This design was run with modified .lib files in place of the original ASAP7 PDK's. Gate delays, capacitances and power were changed (see the excerpt below), so these are not the results of the original ASAP7. The PDK's .lef, .gds and wire RC files are unchanged.

<file path="src/rtl/idecode_pkg.sv">
// Shared decode definitions: instruction field positions, ID/EX control bundle
// and the control derivation helpers used by idecode_hz.
package idecode_pkg;

    localparam int WMEM_B    = 31;
    localparam int WREG_B    = 30;
    localparam int RS1_LSB   = 27;
    localparam int RS2_LSB   = 24;
    localparam int RD_LSB    = 21;
    localparam int ALU_LSB   = 17;
    localparam int ALUSRC_B  = 16;
    localparam int BRANCH_B  = 15;
    localparam int BRTYPE_B  = 14;
    localparam int SHIFT_LSB = 6;

    typedef struct packed {
        logic       wreg_en;
        logic       wmem_en;
        logic       mem_read;
        logic       mem_to_reg;
        logic       alusrc;
        logic       branch;
        logic       brtype;
        logic [2:0] rd;
        logic [4:0] shift;
        logic [3:0] alu_ctrl;
    } idex_ctrl_t;

    function automatic logic mem_read_of(input logic wmem_en, input logic wreg_en);
        return ~wmem_en & wreg_en;
    endfunction

    function automatic logic rs2_used(input logic [31:0] inst);
        return ~inst[ALUSRC_B] | inst[WMEM_B] | inst[BRANCH_B];
    endfunction

    function automatic idex_ctrl_t decode_ctrl(input logic [31:0] inst);
        idex_ctrl_t c;
        c.wmem_en    = inst[WMEM_B];
        c.wreg_en    = inst[WREG_B];
        c.mem_read   = mem_read_of(inst[WMEM_B], inst[WREG_B]);
        c.mem_to_reg = c.mem_read;
        c.alusrc     = inst[ALUSRC_B];
        c.branch     = inst[BRANCH_B];
        c.brtype     = inst[BRTYPE_B];
        c.rd         = inst[RD_LSB +: 3];
        c.shift      = inst[SHIFT_LSB +: 5];
        c.alu_ctrl   = inst[ALU_LSB +: 4];
        return c;
    endfunction

    // A bubble must not write anything, touch memory or redirect fetch.
    function automatic idex_ctrl_t kill_ctrl(input idex_ctrl_t c);
        idex_ctrl_t k;
        k            = c;
        k.wreg_en    = 1'b0;
        k.wmem_en    = 1'b0;
        k.mem_read   = 1'b0;
        k.mem_to_reg = 1'b0;
        k.branch     = 1'b0;
        return k;
    endfunction

endpackage

</file>
<file path="src/rtl/idecode_regfile.sv">
// 8-entry register file, two combinational read ports, one write port.
// Optional write-back bypass on the read ports under IDECODE_WB_BYPASS_EN.
module idecode_regfile #(
    parameter int DATA_W  = 32,
    parameter bit R0_ZERO = 1'b1
) (
    input  logic              clk,
    input  logic              rst,
    input  logic [2:0]        waddr,
    input  logic [DATA_W-1:0] wdata,
    input  logic              wena,
    input  logic [2:0]        raddr1,
    input  logic [2:0]        raddr2,
    output logic [DATA_W-1:0] rdata1,
    output logic [DATA_W-1:0] rdata2
);

    logic [7:0][DATA_W-1:0] regs;
    logic                   we;

    assign we = wena & ~(R0_ZERO && waddr == 3'd0);

    always_ff @(posedge clk) begin
        if (!rst) begin
            regs <= '0;
        end else if (we) begin
            regs[waddr] <= wdata;
        end
    end

    always_comb begin
        rdata1 = regs[raddr1];
        rdata2 = regs[raddr2];
`ifdef IDECODE_WB_BYPASS_EN
        if (we && waddr == raddr1) rdata1 = wdata;
        if (we && waddr == raddr2) rdata2 = wdata;
`endif
        if (R0_ZERO && raddr1 == 3'd0) rdata1 = '0;
        if (R0_ZERO && raddr2 == 3'd0) rdata2 = '0;
    end

endmodule

</file>
<file path="src/rtl/idecode_hz.sv">
// Decode stage: field decode, regfile read, registered ID/EX bundle, load-use
// bubble insertion and flush. Build option: IDECODE_WB_BYPASS_EN (regfile bypass).
module idecode_hz
    import idecode_pkg::*;
#(
    parameter int DATA_W   = 32,
    parameter bit R0_ZERO  = 1'b1,
    parameter int HZ_CNT_W = 16
) (
    input  logic                clk,
    input  logic                rst,
    input  logic                if_valid,
    input  logic [31:0]         if_inst,
    output logic                stall_out,
    input  logic                flush_in,
    input  logic                ex_ready,
    input  logic [2:0]          wb_waddr,
    input  logic [DATA_W-1:0]   wb_wdata,
    input  logic                wb_wena,
    output logic                ex_valid,
    output logic [DATA_W-1:0]   ex_r1data,
    output logic [DATA_W-1:0]   ex_r2data,
    output logic [2:0]          ex_rd,
    output logic                ex_wreg_en,
    output logic                ex_wmem_en,
    output logic                ex_mem_read,
    output logic                ex_mem_to_reg,
    output logic                ex_alusrc,
    output logic                ex_branch,
    output logic                ex_brtype,
    output logic [DATA_W-1:0]   ex_imm,
    output logic [4:0]          ex_shift,
    output logic [3:0]          ex_alu_ctrl,
    output logic [HZ_CNT_W-1:0] hz_count
);

    logic [2:0]        rs1, rs2;
    logic [DATA_W-1:0] r1, r2, imm;
    logic signed [11:0] imm12;
    idex_ctrl_t        dec, ex_ctrl;
    logic              rs1_hit, rs2_hit, hazard, issue;

    assign rs1   = if_inst[RS1_LSB +: 3];
    assign rs2   = if_inst[RS2_LSB +: 3];
    assign dec   = decode_ctrl(if_inst);
    assign imm12 = if_inst[11:0];
    assign imm   = DATA_W'(imm12);

    idecode_regfile #(.DATA_W(DATA_W), .R0_ZERO(R0_ZERO)) u_rf (
        .clk    (clk),
        .rst    (rst),
        .waddr  (wb_waddr),
        .wdata  (wb_wdata),
        .wena   (wb_wena),
        .raddr1 (rs1),
        .raddr2 (rs2),
        .rdata1 (r1),
        .rdata2 (r2)
    );

    // A pending load into r0 never produces a value worth waiting for.
    assign rs1_hit = (ex_ctrl.rd == rs1) && !(R0_ZERO && rs1 == 3'd0);
    assign rs2_hit = rs2_used(if_inst) && (ex_ctrl.rd == rs2) && !(R0_ZERO && rs2 == 3'd0);
    assign hazard  = if_valid & ex_valid & ex_ctrl.mem_read & ex_ctrl.wreg_en & (rs1_hit | rs2_hit);
    assign issue   = if_valid & ~flush_in & ~hazard;

    assign stall_out = rst & (~ex_ready | (~flush_in & hazard));

    always_ff @(posedge clk) begin
        if (!rst) begin
            ex_valid  <= 1'b0;
            ex_ctrl   <= '0;
            ex_r1data <= '0;
            ex_r2data <= '0;
            ex_imm    <= '0;
            hz_count  <= '0;
        end else if (ex_ready) begin
            ex_valid  <= issue;
            ex_ctrl   <= issue ? dec : kill_ctrl(dec);
            ex_r1data <= r1;
            ex_r2data <= r2;
            ex_imm    <= imm;
            if (~flush_in & hazard & ~&hz_count)
                hz_count <= hz_count + {{(HZ_CNT_W-1){1'b0}}, 1'b1};
        end
    end

    assign ex_rd         = ex_ctrl.rd;
    assign ex_wreg_en    = ex_ctrl.wreg_en;
    assign ex_wmem_en    = ex_ctrl.wmem_en;
    assign ex_mem_read   = ex_ctrl.mem_read;
    assign ex_mem_to_reg = ex_ctrl.mem_to_reg;
    assign ex_alusrc     = ex_ctrl.alusrc;
    assign ex_branch     = ex_ctrl.branch;
    assign ex_brtype     = ex_ctrl.brtype;
    assign ex_shift      = ex_ctrl.shift;
    assign ex_alu_ctrl   = ex_ctrl.alu_ctrl;

endmodule

</file>
<file path="config.mk">
export PLATFORM = asap7
export DESIGN_NAME = idecode_hz
export DESIGN_NICKNAME = d
export VERILOG_FILES = /design/src/rtl/idecode_pkg.sv /design/src/rtl/idecode_regfile.sv /design/src/rtl/idecode_hz.sv
export SDC_FILE = /design/constraint.sdc
export NUM_CORES = 1
export LEC_CHECK = 0
export ABC_AREA = 1
export BC_NLDM_LIB_FILES = /design/modified/asap7sc7p5t_AO_RVT_FF_nldm_211120.lib /design/modified/asap7sc7p5t_INVBUF_RVT_FF_nldm_220122.lib /design/modified/asap7sc7p5t_OA_RVT_FF_nldm_211120.lib /design/modified/asap7sc7p5t_SIMPLE_RVT_FF_nldm_211120.lib /design/modified/asap7sc7p5t_SEQ_RVT_FF_nldm_220123.lib
export BUFFER_PORTS_ARGS = -buffer_cell BUFx2_ASAP7_75t_R
export CORE_MARGIN = 1.5
export CORE_UTILIZATION = 60
export CORNER = BC
export DETAILED_ROUTE_END_ITERATION = 10
export PLACE_DENSITY_LB_ADDON = 0.25
export SLEW_MARGIN = 20
export SYNTH_ARGS = -nofsm -noshare
export SYNTH_HDL_FRONTEND = slang
export SYNTH_SLANG_ARGS = --single-unit
export TNS_END_PERCENT = 30
</file>
<file path="constraint.sdc">
# times in ps, capacitances in fF
create_clock -name clk -period 196 [get_ports clk]
set_input_delay 39.2 -clock clk [delete_from_list [all_inputs] [get_ports clk]]
set_output_delay 39.2 -clock clk [all_outputs]
set_load 5 [all_outputs]
</file>
<file path="asap7_excerpts/config.mk">
# From asap7/config.mk (excerpt)
# A value set with ?= is a default, which the design's own settings replace.
export DONT_USE_CELLS          = *x1p*_ASAP7* *xp*_ASAP7*
export DONT_USE_CELLS          += SDF* ICG*
export IO_PLACER_H             ?= M4
export IO_PLACER_V             ?= M5
export MIN_ROUTING_LAYER       ?= M2
export MIN_CLK_ROUTING_LAYER   ?= M4
export MAX_ROUTING_LAYER       ?= M7
</file>
<file path="asap7_excerpts/tech.lef">
# From asap7/lef/asap7_tech_1x_201209.lef (excerpt)
LAYER M2
  TYPE ROUTING ;
  DIRECTION HORIZONTAL ;
  WIDTH 0.018 ;
  PITCH 0.045 0.036 ;
END M2
LAYER M3
  TYPE ROUTING ;
  DIRECTION VERTICAL ;
  PITCH 0.036 ;
  WIDTH 0.018 ;
END M3
LAYER M4
  TYPE ROUTING ;
  DIRECTION HORIZONTAL ;
  PITCH 0.048 ;
  WIDTH 0.024 ;
END M4
LAYER M5
  TYPE ROUTING ;
  DIRECTION VERTICAL ;
  PITCH 0.048 ;
  WIDTH 0.024 ;
END M5
LAYER M6
  TYPE ROUTING ;
  DIRECTION HORIZONTAL ;
  PITCH 0.064 ;
  WIDTH 0.032 ;
END M6
LAYER M7
  TYPE ROUTING ;
  DIRECTION VERTICAL ;
  PITCH 0.064 ;
  WIDTH 0.032 ;
  TYPE ROUTING ;
  DIRECTION VERTICAL ;
END M7
# From asap7/lef/asap7sc7p5t_28_R_1x_220121a.lef (excerpt)
SITE asap7sc7p5t
  CLASS CORE ;
  SIZE 0.054 BY 0.270 ;
END asap7sc7p5t
</file>
<file path="asap7_excerpts/setRC.tcl">
# From asap7/setRC.tcl (excerpt)
# kohm/um and fF/um, for estimates until the routed wires are extracted.
set_layer_rc -layer M2 -resistance 4.62311E-02 -capacitance 1.84542E-01
set_layer_rc -layer M3 -resistance 3.63251E-02 -capacitance 1.53955E-01
set_layer_rc -layer M4 -resistance 2.03083E-02 -capacitance 1.89434E-01
set_layer_rc -layer M5 -resistance 1.93005E-02 -capacitance 1.71593E-01
set_layer_rc -layer M6 -resistance 1.18619E-02 -capacitance 1.76146E-01
set_layer_rc -layer M7 -resistance 1.25311E-02 -capacitance 1.47030E-01
set_wire_rc -signal -resistance 3.23151E-02 -capacitance 1.73323E-01
set_wire_rc -clock -resistance 5.13971E-02 -capacitance 1.44549E-01
</file>
<file path="asap7_excerpts/modified/cells.lib">
/* modified .lib (not the original values) */
/* Excerpt of the modified library that the flow read. Cells: for some kinds of gate, the type with
   the most total area after synthesis of run 1. It also covers part of the worst setup path after
   layout of run 1. Some of that path's arcs have their delay table, with only the index points near
   the path's slews and loads. Further tables are examples, with their first few index points only.
   All files have the units and conditions of the first. Everything else is left out. */
/* /design/modified/asap7sc7p5t_AO_RVT_FF_nldm_211120.lib (modified) */
library (asap7sc7p5t_AO_RVT_FF_nldm_211120) {
  delay_model : table_lookup;
  capacitive_load_unit (1,ff);
  leakage_power_unit : "1pW";
  time_unit : "1ps";
  voltage_unit : "1V";
  nom_voltage : 0.77;
  lu_table_template (delay_template_7x7_x1) {
    variable_1 : input_net_transition;
    variable_2 : total_output_net_capacitance;
  }
  power_lut_template (power_template_7x7_x1) {
    variable_1 : input_transition_time;
    variable_2 : total_output_net_capacitance;
  }
  cell (AO21x1_ASAP7_75t_R) {
    area : 0.08748;
    leakage_power () {
      value : 84.4756;
    }
    pin (Y) {
      direction : output;
      function : "(A1 * A2) + (B)";
      internal_power () {
        related_pin : "B";
        when : "(!A1 * !A2)";
        rise_power (power_template_7x7_x1) {
          index_1 ("5, 10");
          index_2 ("0.72, 1.44, 2.88");
          values ( \
            "0.14823, 0.155203, 0.161251", \
            "0.141113, 0.146851, 0.15311" \
          );
        }
      }
    }
    pin (A1) {
      direction : input;
      capacitance : 0.527007;
      rise_capacitance : 0.527007;
      fall_capacitance : 0.519857;
    }
    pin (A2) {
      direction : input;
      capacitance : 0.539047;
      rise_capacitance : 0.539047;
      fall_capacitance : 0.538901;
    }
    pin (B) {
      direction : input;
      capacitance : 0.539294;
      rise_capacitance : 0.532795;
      fall_capacitance : 0.539294;
    }
  }
  cell (AOI211x1_ASAP7_75t_R) {
    area : 0.17496;
    pin (Y) {
      direction : output;
      function : "(!A1 * !B * !C) + (!A2 * !B * !C)";
      timing () {
        related_pin : "A1";
        timing_sense : negative_unate;
        timing_type : combinational;
        cell_fall (delay_template_7x7_x1) {
          index_1 ("10, 20");
          index_2 ("1.44, 2.88, 5.76");
          values ( \
            "10.4487, 14.5245, 22.5064", \
            "11.795, 15.8562, 23.8973" \
          );
        }
      }
    }
    pin (A1) {
      direction : input;
      capacitance : 0.778404;
      rise_capacitance : 0.771035;
      fall_capacitance : 0.778404;
    }
    pin (A2) {
      direction : input;
      capacitance : 0.84745;
      rise_capacitance : 0.834009;
      fall_capacitance : 0.84745;
    }
    pin (B) {
      direction : input;
      capacitance : 0.828812;
      rise_capacitance : 0.814948;
      fall_capacitance : 0.828812;
    }
    pin (C) {
      direction : input;
      capacitance : 0.900728;
      rise_capacitance : 0.900728;
      fall_capacitance : 0.899325;
    }
  }
}
/* /design/modified/asap7sc7p5t_INVBUF_RVT_FF_nldm_220122.lib (modified) */
library (asap7sc7p5t_INVBUF_RVT_FF_nldm_211120) {
  lu_table_template (delay_template_7x7_x1) {
    variable_1 : input_net_transition;
    variable_2 : total_output_net_capacitance;
  }
  cell (BUFx2_ASAP7_75t_R) {
    area : 0.0729;
    leakage_power () {
      value : 71.3225;
    }
    pin (Y) {
      direction : output;
      function : "A";
    }
    pin (A) {
      direction : input;
      capacitance : 0.438552;
      rise_capacitance : 0.438552;
      fall_capacitance : 0.438297;
    }
  }
  cell (BUFx6f_ASAP7_75t_R) {
    area : 0.1458;
    pin (Y) {
      direction : output;
      function : "A";
      timing () {
        related_pin : "A";
        timing_sense : positive_unate;
        timing_type : combinational;
        cell_fall (delay_template_7x7_x1) {
          index_1 ("5, 10");
          index_2 ("2.88, 5.76, 11.52");
          values ( \
            "12.012, 13.6918, 16.5147", \
            "13.7661, 15.4336, 18.2774" \
          );
        }
      }
    }
    pin (A) {
      direction : input;
      capacitance : 1.0132;
      rise_capacitance : 1.0132;
      fall_capacitance : 1.01051;
    }
  }
  cell (INVx1_ASAP7_75t_R) {
    area : 0.04374;
    leakage_power () {
      value : 45.6627;
    }
    pin (Y) {
      direction : output;
      function : "!A";
      timing () {
        related_pin : "A";
        timing_sense : negative_unate;
        timing_type : combinational;
        cell_rise (delay_template_7x7_x1) {
          index_1 ("5, 10, 20");
          index_2 ("0.72, 1.44");
          values ( \
            "4.37585, 6.03971", \
            "5.62111, 7.45655", \
            "7.38339, 9.82141" \
          );
        }
      }
    }
    pin (A) {
      direction : input;
      capacitance : 0.540136;
      rise_capacitance : 0.540106;
      fall_capacitance : 0.540136;
    }
  }
}
/* /design/modified/asap7sc7p5t_OA_RVT_FF_nldm_211120.lib (modified) */
library (asap7sc7p5t_OA_RVT_FF_nldm_211120) {
  lu_table_template (delay_template_7x7_x1) {
    variable_1 : input_net_transition;
    variable_2 : total_output_net_capacitance;
  }
  power_lut_template (power_template_7x7_x1) {
    variable_1 : input_transition_time;
    variable_2 : total_output_net_capacitance;
  }
  cell (OA211x2_ASAP7_75t_R) {
    area : 0.11664;
    leakage_power () {
      value : 136.239;
    }
    pin (Y) {
      direction : output;
      function : "(A1 * B * C) + (A2 * B * C)";
      internal_power () {
        related_pin : "C";
        when : "(!A1 * A2 * B)";
        rise_power (power_template_7x7_x1) {
          index_1 ("5, 10, 20");
          index_2 ("1.44, 2.88");
          values ( \
            "0.261221, 0.26805", \
            "0.258798, 0.265396", \
            "0.255792, 0.261365" \
          );
        }
      }
    }
    pin (A1) {
      direction : input;
      capacitance : 0.487049;
      rise_capacitance : 0.482975;
      fall_capacitance : 0.487049;
    }
    pin (A2) {
      direction : input;
      capacitance : 0.513377;
      rise_capacitance : 0.51306;
      fall_capacitance : 0.513377;
    }
    pin (B) {
      direction : input;
      capacitance : 0.393315;
      rise_capacitance : 0.393315;
      fall_capacitance : 0.387262;
    }
    pin (C) {
      direction : input;
      capacitance : 0.402535;
      rise_capacitance : 0.402535;
      fall_capacitance : 0.395228;
    }
  }
  cell (OA21x2_ASAP7_75t_R) {
    area : 0.10206;
    pin (Y) {
      direction : output;
      function : "(A1 * B) + (A2 * B)";
      timing () {
        related_pin : "A1";
        timing_sense : positive_unate;
        timing_type : combinational;
        cell_fall (delay_template_7x7_x1) {
          index_1 ("10, 20");
          index_2 ("1.44, 2.88");
          values ( \
            "15.3473, 17.4557", \
            "17.2165, 19.3184" \
          );
        }
      }
    }
    pin (A1) {
      direction : input;
      capacitance : 0.556521;
      rise_capacitance : 0.549108;
      fall_capacitance : 0.556521;
    }
    pin (A2) {
      direction : input;
      capacitance : 0.583641;
      rise_capacitance : 0.583641;
      fall_capacitance : 0.583579;
    }
    pin (B) {
      direction : input;
      capacitance : 0.572689;
      rise_capacitance : 0.572689;
      fall_capacitance : 0.566327;
    }
  }
}
/* /design/modified/asap7sc7p5t_SIMPLE_RVT_FF_nldm_211120.lib (modified) */
library (asap7sc7p5t_SIMPLE_RVT_FF_nldm_250407) {
  lu_table_template (delay_template_7x7) {
    variable_1 : input_net_transition;
    variable_2 : total_output_net_capacitance;
  }
  cell (AND3x1_ASAP7_75t_R) {
    area : 0.08748;
    cell_leakage_power : 74.7995;
    leakage_power () {
      value : 74.7995;
    }
    pin (Y) {
      direction : output;
      function : "(A * B * C)";
      timing () {
        related_pin : "A";
        timing_sense : positive_unate;
        timing_type : combinational;
        cell_rise (delay_template_7x7) {
          index_1 ("5, 10");
          index_2 ("0.72, 1.44");
          values ( \
            "16.3551, 19.0132", \
            "17.659, 20.3023" \
          );
        }
      }
    }
    pin (A) {
      direction : input;
      capacitance : 0.738254;
      rise_capacitance : 0.737237;
      fall_capacitance : 0.738254;
    }
    pin (B) {
      direction : input;
      capacitance : 0.692065;
      rise_capacitance : 0.692065;
      fall_capacitance : 0.679442;
    }
    pin (C) {
      direction : input;
      capacitance : 0.729321;
      rise_capacitance : 0.729321;
      fall_capacitance : 0.71583;
    }
  }
  cell (NAND2x1_ASAP7_75t_R) {
    area : 0.08748;
    cell_leakage_power : 62.0694;
    leakage_power () {
      value : 62.0694;
    }
    pin (Y) {
      direction : output;
      function : "(!A) + (!B)";
      timing () {
        related_pin : "A";
        timing_sense : negative_unate;
        timing_type : combinational;
        cell_rise (delay_template_7x7) {
          index_1 ("10, 20");
          index_2 ("1.44, 2.88, 5.76");
          values ( \
            "11.066, 14.867, 22.3108", \
            "14.2502, 18.2011, 25.6583" \
          );
        }
      }
    }
    pin (A) {
      direction : input;
      capacitance : 0.830815;
      rise_capacitance : 0.830815;
      fall_capacitance : 0.804889;
    }
    pin (B) {
      direction : input;
      capacitance : 0.832023;
      rise_capacitance : 0.830784;
      fall_capacitance : 0.832023;
    }
  }
  cell (NOR2x1_ASAP7_75t_R) {
    area : 0.08748;
    cell_leakage_power : 33.9459;
    leakage_power () {
      value : 33.9459;
    }
    pin (Y) {
      direction : output;
      function : "(!A * !B)";
      timing () {
        related_pin : "A";
        timing_sense : negative_unate;
        timing_type : combinational;
        cell_rise (delay_template_7x7) {
          index_1 ("5, 10");
          index_2 ("0.72, 1.44");
          values ( \
            "5.83477, 7.45926", \
            "6.88282, 8.55916" \
          );
        }
      }
    }
    pin (A) {
      direction : input;
      capacitance : 1.1766;
      rise_capacitance : 1.13697;
      fall_capacitance : 1.1766;
    }
    pin (B) {
      direction : input;
      capacitance : 1.19253;
      rise_capacitance : 1.19253;
      fall_capacitance : 1.19041;
    }
  }
  cell (OR3x1_ASAP7_75t_R) {
    area : 0.08748;
    cell_leakage_power : 91.7364;
    leakage_power () {
      value : 91.7364;
    }
    pin (Y) {
      direction : output;
      function : "(A) + (B) + (C)";
      timing () {
        related_pin : "A";
        timing_sense : positive_unate;
        timing_type : combinational;
        cell_rise (delay_template_7x7) {
          index_1 ("5, 10");
          index_2 ("0.72, 1.44, 2.88");
          values ( \
            "7.88857, 9.53222, 12.613", \
            "8.99984, 10.6456, 13.7323" \
          );
        }
      }
    }
    pin (A) {
      direction : input;
      capacitance : 0.758286;
      rise_capacitance : 0.758286;
      fall_capacitance : 0.756862;
    }
    pin (B) {
      direction : input;
      capacitance : 0.711297;
      rise_capacitance : 0.697694;
      fall_capacitance : 0.711297;
    }
    pin (C) {
      direction : input;
      capacitance : 0.749671;
      rise_capacitance : 0.734469;
      fall_capacitance : 0.749671;
    }
  }
  cell (XNOR2x2_ASAP7_75t_R) {
    area : 0.16038;
    pin (Y) {
      direction : output;
      function : "(A * B) + (!A * !B)";
      timing () {
        related_pin : "A";
        timing_sense : non_unate;
        timing_type : combinational;
        cell_rise (delay_template_7x7) {
          index_1 ("5, 10, 20");
          index_2 ("1.44, 2.88, 5.76");
          values ( \
            "19.4912, 21.6225, 25.4491", \
            "20.5773, 22.7137, 26.5364", \
            "22.4781, 24.6118, 28.4444" \
          );
        }
      }
    }
    pin (A) {
      direction : input;
      capacitance : 0.85497;
      rise_capacitance : 0.849906;
      fall_capacitance : 0.85497;
    }
    pin (B) {
      direction : input;
      capacitance : 0.801329;
      rise_capacitance : 0.801329;
      fall_capacitance : 0.725391;
    }
  }
  cell (XOR2x2_ASAP7_75t_R) {
    area : 0.16038;
    cell_leakage_power : 211.345;
    leakage_power () {
      value : 211.345;
    }
    pin (Y) {
      direction : output;
      function : "(A * !B) + (!A * B)";
    }
    pin (A) {
      direction : input;
      capacitance : 0.786703;
      rise_capacitance : 0.725788;
      fall_capacitance : 0.786703;
    }
    pin (B) {
      direction : input;
      capacitance : 0.854575;
      rise_capacitance : 0.854575;
      fall_capacitance : 0.849408;
    }
  }
}
/* /design/modified/asap7sc7p5t_SEQ_RVT_FF_nldm_220123.lib (modified) */
library (asap7sc7p5t_SEQ_RVT_FF_nldm_220123) {
  lu_table_template (delay_template_7x7) {
    variable_1 : input_net_transition;
    variable_2 : total_output_net_capacitance;
  }
  power_lut_template (passive_power_template_7x1) {
    variable_1 : input_transition_time;
  }
  cell (DFFHQNx1_ASAP7_75t_R) {
    area : 0.2916;
    leakage_power () {
      value : 197.414;
    }
    pin (QN) {
      direction : output;
      function : "IQN";
      timing () {
        related_pin : "CLK";
        timing_sense : non_unate;
        timing_type : rising_edge;
        cell_rise (delay_template_7x7) {
          index_1 ("5, 10, 20");
          index_2 ("1.44, 2.88, 5.76");
          values ( \
            "27.4438, 31.4743, 38.2206", \
            "28.5783, 32.6134, 39.3749", \
            "30.5065, 34.5363, 41.2837" \
          );
        }
      }
    }
    pin (CLK) {
      direction : input;
      capacitance : 0.589871;
      rise_capacitance : 0.584717;
      fall_capacitance : 0.589871;
      internal_power () {
        when : "(!D * !QN)";
        fall_power (passive_power_template_7x1) {
          index_1 ("5, 10");
          values ( \
            "0.781034, 0.774729" \
          );
        }
      }
    }
    pin (D) {
      direction : input;
      capacitance : 0.702125;
      rise_capacitance : 0.702125;
      fall_capacitance : 0.699759;
    }
    ff (IQN,IQNN) {
      clocked_on : "CLK";
      next_state : "!D";
    }
  }
}
</file>
(results with the modified .lib)
# Cells and area after synthesis of run 1, for the excerpt's cell types
# synth_cell_usage
cell_type	count	area_um2
DFFHQNx1	330	96.228
OA211x2	250	29.160
AO21x1	296	25.894
NAND2x1	263	23.007
BUFx2	215	15.674
OA21x2	123	12.553
INVx1	233	10.191
NOR2x1	67	5.861
AND3x1	55	4.811
OR3x1	32	2.799
AOI211x1	11	1.925
XOR2x2	10	1.604
XNOR2x2	2	0.321
BUFx6f	2	0.292
types not in the excerpt (19)	235	28.737
total	2124	259.057

# Worst setup path after layout of run 1, arc by arc
# With extracted wires. A load is pins plus wire; the timer also models wire resistance, so a delay can differ from the table's value at that load.
# layout_path_start
path_kind	register to output
launch_clock_arrival_ps	75.8
# layout_path_arcs
cell_type	arc	edge_in_out	wire_delay_in_ps	input_slew_ps	fanout	load_cap_fF	cell_delay_ps	out_arrival_ps
DFFHQNx1	CLK -> QN	rise -> rise	0.0	10.6	3	2.80	32.4	108.2
XNOR2x2	A -> Y	rise -> rise	0.3	19.1	1	1.45	22.2	130.7
AOI211x1	B -> Y	rise -> fall	0.2	8.5	1	1.18	6.0	137.0
NAND2x1	A -> Y	fall -> rise	0.2	13.9	3	2.27	14.4	151.5
AOI211x1	A1 -> Y	rise -> fall	0.4	19.1	2	1.47	11.7	163.6
OA21x2	A1 -> Y	fall -> fall	0.1	16.2	1	1.08	15.9	179.7
BUFx6f	A -> Y	fall -> fall	0.1	6.2	1	5.26	13.5	193.3
# layout_path_end
t_arrival_ps	193.9
required_ps	156.8
path_slack_ps	-37.1

(results with the modified .lib)
==> results of run 1 <==
-- state kept, by name, indices dropped and copies added (netlist names), 3 cells and up --
name and cells:
ex_alu_ctrl 4, ex_imm 12, u_rf.regs 224, ex_rd 3, hz_count 16, ex_r2data 32
ex_r1data 32
-- final cells by class --
| type | instances | area share, % |
|---|---|---|
| tap | 152 | 1.512 |
| inverter | 234 | 3.522 |
| sequential | 330 | 32.84 |
| clock inverter | 33 | 0.5174 |
| multi-input combinational | 1337 | 46.41 |
| timing repair buffer | 434 | 12.16 |
| clock buffer | 53 | 3.040 |
-- how the worst max path moves through the flow --
stage | to | slack (ps) | depth (start not counted)
finish | stall_out | -37 | 6
global route | stall_out | -46 | 6
CTS | stall_out | -37 | 6
detailed placement | ex_r2data[13] | 9 | 8
global placement | ex_r2data[13] | 10 | 8
floorplan | stall_out | 22 | 5
-- worst min-delay path, delay by kind of cell --
kind / cells / cell delay, ps
buffers and inverters: 3 / 36
AOI/OAI and AO/OA: 1 / 13
-- power by group through the flow --
stage,clock [mW],sequential (mW),combinational (mW)
6_report,2.69,2.95,1.29
5_1_grt,2.79,2.95,1.33
4_1_cts,2.69,2.95,1.26
3_5_place_dp,0,3.02,1.19
3_3_place_gp,0,3.02,1.18
2_1_floorplan,0,3.02,0.942
-- cell families (layout without fill, tap and decap cells) --
family,after synthesis,after routing,synth area share (%)
AO/OA/AOI/OAI,872,872,36.18
XOR/XNOR,12,12,0.7429
buffers and inverters,457,754,10.36
flip-flops,330,330,37.15
AND/OR/NAND/NOR,453,453,15.58
-- cell usage after synthesis, drive strengths merged --
library cell  number  area share (%)
AND2              12            0.41
AND3              55             1.9
AO21             296              10
AO22               5            0.25
AO221             21             1.2
AO32              31             1.4
AOI21             85             3.8
AOI211            11            0.74
AOI22              5            0.28
AOI221            11            0.87
BUF              223             6.4
DFFHQN           330              37
INV              234             4.0
NAND2            265             9.0
NAND3              3            0.19
NOR2              70             2.4
NOR3               2            0.12
OA21             123             4.8
OA211            250              11
OAI21             34             1.5
OR2               11            0.37
OR3               32             1.1
OR4                3            0.13
XNOR2              2            0.12
XOR2              10            0.62
-- through the flow --
stage | util (%) | hold WS [ps] | power (mW)
floorplan | - | 26.12 | 3.957
global placement | 63.86 | 27.33 | 4.200
detailed placement | 63.86 | 27.20 | 4.210
CTS | 68.46 | 0.1627 | 6.901
global route | 68.87 | 0.3269 | 7.071
finish | 68.87 | 3.909 | 6.928
-- what timing repair did --
| item | 4_1_cts | 5_1_grt |
|---|---|---|
| setup buffers | 2 | 2 |
| endpoints found under the hold margin | 254 | 67 |
| gates cloned | 0 | 0 |
| setup endpoints to repair | 22 | 1 |
| pin swaps | 1 | 1 |
| resized for setup | 6 | 0 |
| hold buffers | 121 | 22 |
-- routing by layer --
metal  vias to the layer above  global-route usage, %  wire [um]
M6                           0                      0          3
M7                           -                      0          0
M2                       11221                  33.84       2412
M1                        7841                      -          -
M4                         194                  3.995       1023
M5                           2                  2.171        166
M3                        1827                  26.32       3058
==> flow_summary_export.csv, run 1 <==
group,metric,value,unit
outcome,status,"finished with violations",
outcome,violations,"setup timing",
critical_path,timing.critical_path.mode_cell,"AOI211x1",
layout,nets,2461,
power,p_switching,1.673,mW
floorplanning,dieArea,565.4,um2
synthesis,avgSynthCellArea,0.1220,um2
critical_path,cp_top_family,"compound AO/OA/AOI/OAI gates",
global_routing,grt_max_degree,65,
cts,cts.htree.levels,2,
layout,nFillCells,2094,
placed_design,pre_cts_ws,9.487,ps
power,power.density,23640,mW/mm2
sta,worst_slack,-37.08,ps
cts,clkLatencyLatePin,78,ps
global_routing,grt_pass1_vias,18310,
synthesis,yosysWarnings,1,
global_routing,grt_use_total,13.57,%
critical_path,crit_chain,"XNOR2x2 > AOI211x1 > NAND2x1 > AOI211x1 > OA21x2 > BUFx6f",
route,wirelength,6.664,mm
power,p_int,5.255,mW
critical_path,r2r-start,"ex_rd[1]",
critical_path,cp-start-kind,"flop",
critical_path,worst_ep_arrival_time,194,ps
critical_path,required,157,ps
cts,cts_tree,"done",
sta,rsz0062_at_grt,"yes",
critical_path,cp_num_buf_inv,1,
cts,cts_inserted_buffers,51,
sta,period_share,118.9,%
route,routedWlPerCell,2.590,um
min_path,whs_path_depth,4,
route,routed_via_density,8.195,
synthesis,synth.distinct_cells,33,
synthesis,ys_ff_latch,330,
sta,slew_viol_final,0,
critical_path,critical_path.startpoint,"ex_rd[0]",
layout,layout_commonest_cell,"BUFx2",
global_routing,grt_pass1_wl,9.934,mm
placed_design,gp_congestion,0.5796,
cts,clockBufferDepth,3,
route,ant_nets,0,
sta,hold_viol,0,
cts,clkSinkCount,330,
critical_path,r2r_end,"hz_count[9]",
synthesis,synthCells,2124,
sta,skew,5.101,ps
route,vias,21085,
global_routing,grt.overflow.total,0,
layout,n_antenna_cell,0,
layout,final_cell_mix,"344 x BUFx2, 330 x DFFHQNx1, 295 x AO21x1, 263 x NAND2x1, 256 x INVx1",
power,peakVddDrop,11.98,mV
power,pwr-share-clk,38.8,%
critical_path,slowest_stage,"DFFHQNx1",
layout,multiInputGateArea,136.0,um2
floorplanning,ios,206,
route,drt_pass1_iterations,4,
power,seq_power_share,42.6,%
critical_path,critPathKind,"flop to output port",
sta,period_needed,233.1,ps
critical_path,cp-end-kind,"output port",
sta,tns,-37.08,ps
critical_path,critical_path.max_stage_delay,32,ps
run,maxCapViolations,0,
min_path,hp-class,"input port to flop",
power,combPwrFrac,18.6,%
synthesis,syn_area,259.1,um2
layout,drive_above_1_share,37.75,%
floorplanning,die_w,23.78,um
placed_design,portBuffers,203,
critical_path,reg2reg_slack,21,ps
floorplanning,fp.dieH,23.78,um
synthesis,yosysSeqAreaShare,37.15,%
min_path,worstHoldStart,"if_inst[17]",
layout,fin_cells,2573,
floorplanning,rows,76,
min_path,holdPathEnd,"ex_alu_ctrl[0]",
power,p_sw_share,24.14,%
placed_design,dp_hpwl,4.134,mm
critical_path,r2r_cells,9,
sta,setup_violations,1,
floorplanning,initial_core_util,60.88,%
placed_design,dp_cells,2340,
sta,max_freq,4.290,GHz
layout,area_growth_syn_to_layout,13.12,%
layout,seqCellArea,96.23,um2
route,drc,0,
synthesis,synth_nets,2197,
route,drt_first_iter_violations,526,
cts,path_clk_slew,11,ps
placed_design,dpl_cell_area,271.7,um2
critical_path,path_max_fanout,3,
cts,clock-root-buffer,"BUFx4",
sta,worst_pin_slew,102.0,ps
sta,slew_headroom,68.11,%
floorplanning,core_area,425.5,um2
power,leakagePower,198.9,nW
layout,fin_area,293.1,um2
No activity file was read; power rests on OpenSTA's default activity.
==> run 2, diff against run 1 <==
--- a/config.mk
+++ b/config.mk
@@ -12,6 +12,7 @@
 export CORE_UTILIZATION = 60
 export CORNER = BC
 export DETAILED_ROUTE_END_ITERATION = 10
+export HOLD_SLACK_MARGIN = 10.0
 export PLACE_DENSITY_LB_ADDON = 0.25
 export SLEW_MARGIN = 20
 export SYNTH_ARGS = -nofsm -noshare
(results with the modified .lib)
==> run 2 against run 1 <==
The run still ends with setup timing unresolved. Die area unchanged. Total power rose by 0.26%. Register-to-register slack worse by 2 ps. Flip-flop and latch count unchanged. Design area up 0.72%. Via count rose by 0.83%. Routed wire length grew 0.33%. Non-clock buffer count rose by 29. Clock power about the same. Combinational power is essentially flat. Largest cell class unchanged. Final cell count rose by 1.1%.
==> flow_summary_export.csv, run 2 (synthesis gave the netlist of run 1 again) <==
group,metric,value,unit
sta,setup_violations,1,
min_path,worstHoldStart,"wb_wdata[27]",
cts,clkLatencyLatePin,78,ps
sta,worst_slack,-39.54,ps
critical_path,cp-start-kind,"flop",
layout,final_cell_mix,"373 x BUFx2, 330 x DFFHQNx1, 295 x AO21x1, 263 x NAND2x1, 256 x INVx1",
cts,clock-root-buffer,"BUFx4",
power,leakagePower,200.0,nW
cts,clkSinkCount,330,
placed_design,dp_cells,2340,
route,routed_via_density,8.171,
floorplanning,core_area,425.5,um2
layout,area_growth_syn_to_layout,13.94,%
floorplanning,dieArea,565.4,um2
critical_path,critPathKind,"flop to output port",
run,maxCapViolations,0,
floorplanning,rows,76,
layout,regMostFlops,"u_rf.regs",
cts,clockBufferDepth,3,
placed_design,gp_congestion,0.5796,
route,ant_nets,0,
cts,cts_inserted_buffers,51,
global_routing,grt.overflow.total,0,
route,route.m3.wl,3.061,mm
route,wl_m2,2.364,mm
critical_path,worst_ep_arrival_time,196,ps
global_routing,grt_pass1_wl,10.03,mm
placed_design,portBuffers,203,
cts,cts_tree,"done",
route,drt_first_iter_violations,427,
floorplanning,initial_core_util,60.88,%
sta,skew,5.056,ps
outcome,violations,"setup timing",
floorplanning,ios,206,
route,wirelength,6.686,mm
layout,top_regs,"u_rf.regs (224), ex_r1data (32), ex_r2data (32)",
sta,rsz0062_at_grt,"yes",
sta,slew_headroom,60.54,%
layout,seqCellArea,96.23,um2
power,peakVddDrop,11.92,mV
global_routing,grt_pass1_vias,18446,
placed_design,dp_hpwl,4.134,mm
floorplanning,die_w,23.78,um
outcome,status,"finished with violations",
sta,period_needed,235.5,ps
sta,period_share,120.2,%
route,drc,0,
sta,worst_pin_slew,126.3,ps
global_routing,grt_max_degree,65,
global_routing,grt_use_total,13.71,%
min_path,hp-class,"input port to flop",
layout,nFillCells,2075,
route,routedWlPerCell,2.570,um
layout,layout_commonest_cell,"BUFx2",
layout,fin_cells,2602,
layout,multiInputGateArea,136.0,um2
power,power.density,23530,mW/mm2
sta,whs,14.62,ps
route,dr_wl_m4,1.103,mm
route,vias,21261,
layout,nets,2490,
sta,hold_viol,0,
layout,n_antenna_cell,0,
layout,drive_above_1_share,38.49,%
critical_path,critical_path.startpoint,"ex_rd[0]",
sta,slew_viol_final,0,
critical_path,path_max_fanout,3,
cts,path_clk_slew,11,ps
layout,largest_reg_flops,224,
cts,cts.htree.levels,2,
floorplanning,fp.dieH,23.78,um
route,drt_pass1_iterations,4,
critical_path,required,157,ps
sta,max_freq,4.245,GHz
critical_path,r2r-start,"ex_rd[0]",
critical_path,cp-end-kind,"output port",
[run 2: per-stage QoR]
stage | area [um2] | utilization (%) | setup TNS [ps] | power, mW | setup WS, ps
after floorplan | 259.1 | - | 0 | 3.957 | 22.45
after global placement | 271.7 | 63.86 | 0 | 4.200 | 9.652
after detailed placement | 271.7 | 63.86 | 0 | 4.210 | 9.487
after CTS | 293.4 | 68.95 | -36.71 | 6.919 | -36.71
after global routing | 295.2 | 69.37 | -46.95 | 7.092 | -46.95
final | 295.2 | 69.37 | -39.54 | 6.946 | -39.54
[run 2: critical path, stage by stage, from the launching register on]
cell and delay (ps):
DFFHQNx1 33, XNOR2x2 22, AOI211x1 6, NAND2x1 16
AOI211x1 12, OA21x2 16, BUFx6f 14
[run 2: cell type report]
cell class | count | area share (%)
flip-flops and latches | 330 | 32.60
well taps | 152 | 1.502
clock inverters | 33 | 0.5137
multi-input cells | 1337 | 46.08
repair buffers | 463 | 12.79
inverters | 234 | 3.497
clock buffers | 53 | 3.018
[run 2: metal layers]
| layer | global-route usage, % | up-vias | part of all wire (%) |
|---|---|---|---|
| M6 | 0 | 0 | 0 |
| M3 | 26.75 | 1928 | 46 |
| M7 | 0 | - | 0 |
| M2 | 33.73 | 11247 | 35 |
| M5 | 2.256 | 0 | 2.3 |
| M1 | - | 7899 | - |
| M4 | 4.282 | 187 | 16 |
[run 2: repair_timing]
action,CTS,global route
resized for setup,6,0
setup endpoints to repair,22,1
setup buffers,2,2
pin swaps,1,1
endpoints found under the hold margin,282,90
hold buffers,150,22
[run 2: power breakdown]
group / internal, mW / total (mW) / switching, mW / leakage [nW]
Clock: 1.71 / 2.69 / 0.979 / 7.17
Combinational: 0.685 / 1.31 / 0.622 / 122
Sequential: 2.88 / 2.95 / 0.0728 / 70.6
[run 2: worst paths after layout]
check	to	slack [ps]	depth (start not counted)
setup reg to reg	hz_count[9]	19	9
hold / removal	u_rf.regs[59]	15	4
setup / recovery	stall_out	-40	6
hold reg to reg	hz_count[2]	28	1
==> run 3, diff against run 2 <==
==> constraint.sdc (replaced) <==
# times in ps, capacitances in fF
create_clock -name clk -period 240 [get_ports clk]
set_input_delay 48 -clock clk [delete_from_list [all_inputs] [get_ports clk]]
set_output_delay 48 -clock clk [all_outputs]
set_load 5 [all_outputs]
(results with the modified .lib)
==> run 3 against run 2 <==
The flow still finishes with violations (setup timing). Clock skew hardly changed. Register-to-register slack improved by 50 ps. Routed wire length up 0.67%. First-iteration DRC count rose by 17%. Critical endpoint unchanged. Clock-buffer cell count stayed put.
==> flow_summary_export.csv, run 3 (synthesis gave the netlist of run 1 again) <==
group,metric,value,unit
floorplanning,initial_core_util,60.88,%
power,p_switching,1.365,mW
sta,slew_headroom,38.44,%
min_path,hp-class,"input port to flop",
layout,multiInputGateArea,136.0,um2
cts,clockBufferDepth,3,
route,ant_nets,0,
sta,setup_violations,1,
sta,hold_viol,0,
layout,nFillCells,2120,
sta,slew_viol_final,0,
floorplanning,die_w,23.78,um
layout,final_cell_mix,"359 x BUFx2, 330 x DFFHQNx1, 295 x AO21x1, 263 x NAND2x1, 253 x INVx1",
power,power.density,19340,mW/mm2
layout,drive_above_1_share,37.83,%
sta,worst_slack,-2.956,ps
power,pwr-share-clk,38.9,%
power,leakagePower,198.3,nW
floorplanning,fp.dieH,23.78,um
outcome,status,"finished with violations",
floorplanning,dieArea,565.4,um2
power,peakVddDrop,8.475,mV
layout,nets,2463,
route,drc,0,
floorplanning,ios,206,
layout,largest_reg_flops,224,
cts,clock-root-buffer,"BUFx4",
global_routing,grt_pass1_wl,10.16,mm
global_routing,grt_max_degree,67,
power,combPwrFrac,18.5,%
layout,fin_area,292.5,um2
critical_path,worst_ep_arrival_time,195,ps
power,p_sw_share,24.14,%
outcome,violations,"setup timing",
global_routing,grt_pass1_vias,18950,
cts,clkLatencyLatePin,77,ps
critical_path,path_max_fanout,3,
cts,clkSinkCount,330,
floorplanning,rows,76,
layout,utilization,68.74,%
placed_design,portBuffers,203,
cts,cts_inserted_buffers,51,
critical_path,cp-end-kind,"output port",
power,p_int,4.291,mW
sta,skew,5.078,ps
global_routing,grt.overflow.total,0,
layout,top_regs,"u_rf.regs (224), ex_r1data (32), ex_r2data (32)",
route,drt_first_iter_violations,500,
global_routing,grt_use_total,13.85,%
sta,rsz0062_at_grt,"yes",
layout,area_growth_syn_to_layout,12.91,%
placed_design,gp_congestion,0.5772,
placed_design,dp_hpwl,4.149,mm
critical_path,critPathKind,"flop to output port",
cts,path_clk_slew,12,ps
route,wirelength,6.731,mm
placed_design,dpl_cell_area,270.0,um2
cts,cts_tree,"done",
layout,seqCellArea,96.23,um2
route,routed_via_density,8.265,
critical_path,required,192,ps
power,seq_power_share,42.6,%
layout,n_antenna_cell,0,
floorplanning,core_area,425.5,um2
route,routedWlPerCell,2.618,um
cts,cts.htree.levels,2,
run,maxCapViolations,0,
layout,regMostFlops,"u_rf.regs",
sta,max_freq,4.116,GHz
sta,worst_pin_slew,197.0,ps
critical_path,cp-start-kind,"flop",
route,drt_pass1_iterations,4,
sta,period_share,101.2,%
sta,period_needed,243.0,ps
layout,layout_commonest_cell,"BUFx2",
route,vias,21250,
-- run 3: per-layer routing --
| metal | global-route usage (%) | routed length (um) | up-vias |
|---|---|---|---|
| M1 | - | - | 7841 |
| M2 | 32.98 | 2341 | 11374 |
| M3 | 27.81 | 3170 | 1814 |
| M4 | 4.056 | 1042 | 217 |
| M5 | 2.709 | 175 | 4 |
| M6 | 0 | 0 | 0 |
| M7 | 0 | 0 | - |
-- run 3: power by group through the flow --
stage,Sequential (mW),Clock [mW],Combinational (mW)
after floorplan,2.46,0,0.769
after global placement,2.47,0,0.951
after detailed placement,2.47,0,0.958
after CTS,2.41,2.20,1.03
after global routing,2.41,2.28,1.08
final,2.41,2.20,1.05
-- run 3: final timing paths --
check	to	cells past startpoint	slack, ps	from
worst max-delay path	stall_out	6	-3	ex_rd[1]
worst min-delay path	ex_alusrc	4	16	if_inst[16]
worst max register to register	hz_count[7]	9	69	ex_rd[1]
worst min register to register	hz_count[2]	1	28	hz_count[2]
-- run 3: critical path, stage by stage, from the launching register on --
cell	delay [ps]
DFFHQNx1	34
XOR2x2	25
NAND2x1	5
AO21x2	13
AOI211x1	10
OA21x2	17
BUFx6f	14
-- run 3: timing repair --
action | in CTS | in global routing
hold buffers | 154 | 4
pin swaps | 1 | 2
resized for setup | 5 | 0
setup buffers | 2 | 2
setup endpoints to repair | 1 | 1
endpoints found under the hold margin | 257 | 10
-- run 3: metrics by stage --
stage	worst slack (ps)	cells	total power, mW	hold slack [ps]	TNS (ps)
floorplan	48.85	2124	3.232	26.12	0
global placement	27.53	2327	3.421	27.36	0
detailed placement	25.64	2327	3.429	27.93	0
CTS	-2.884	2565	5.640	10.01	-2.884
global route	-11.61	2571	5.774	10.54	-11.61
finish	-2.956	2571	5.656	16.23	-2.956
-- run 3: area by class of cell --
type / count / share of cell area (%)
multi-input cells: 1337 / 46.50
flip-flops and latches: 330 / 32.90
repair buffers: 436 / 11.97
inverters: 234 / 3.524
clock buffers: 53 / 3.046
well taps: 152 / 1.515
clock inverters: 29 / 0.5483
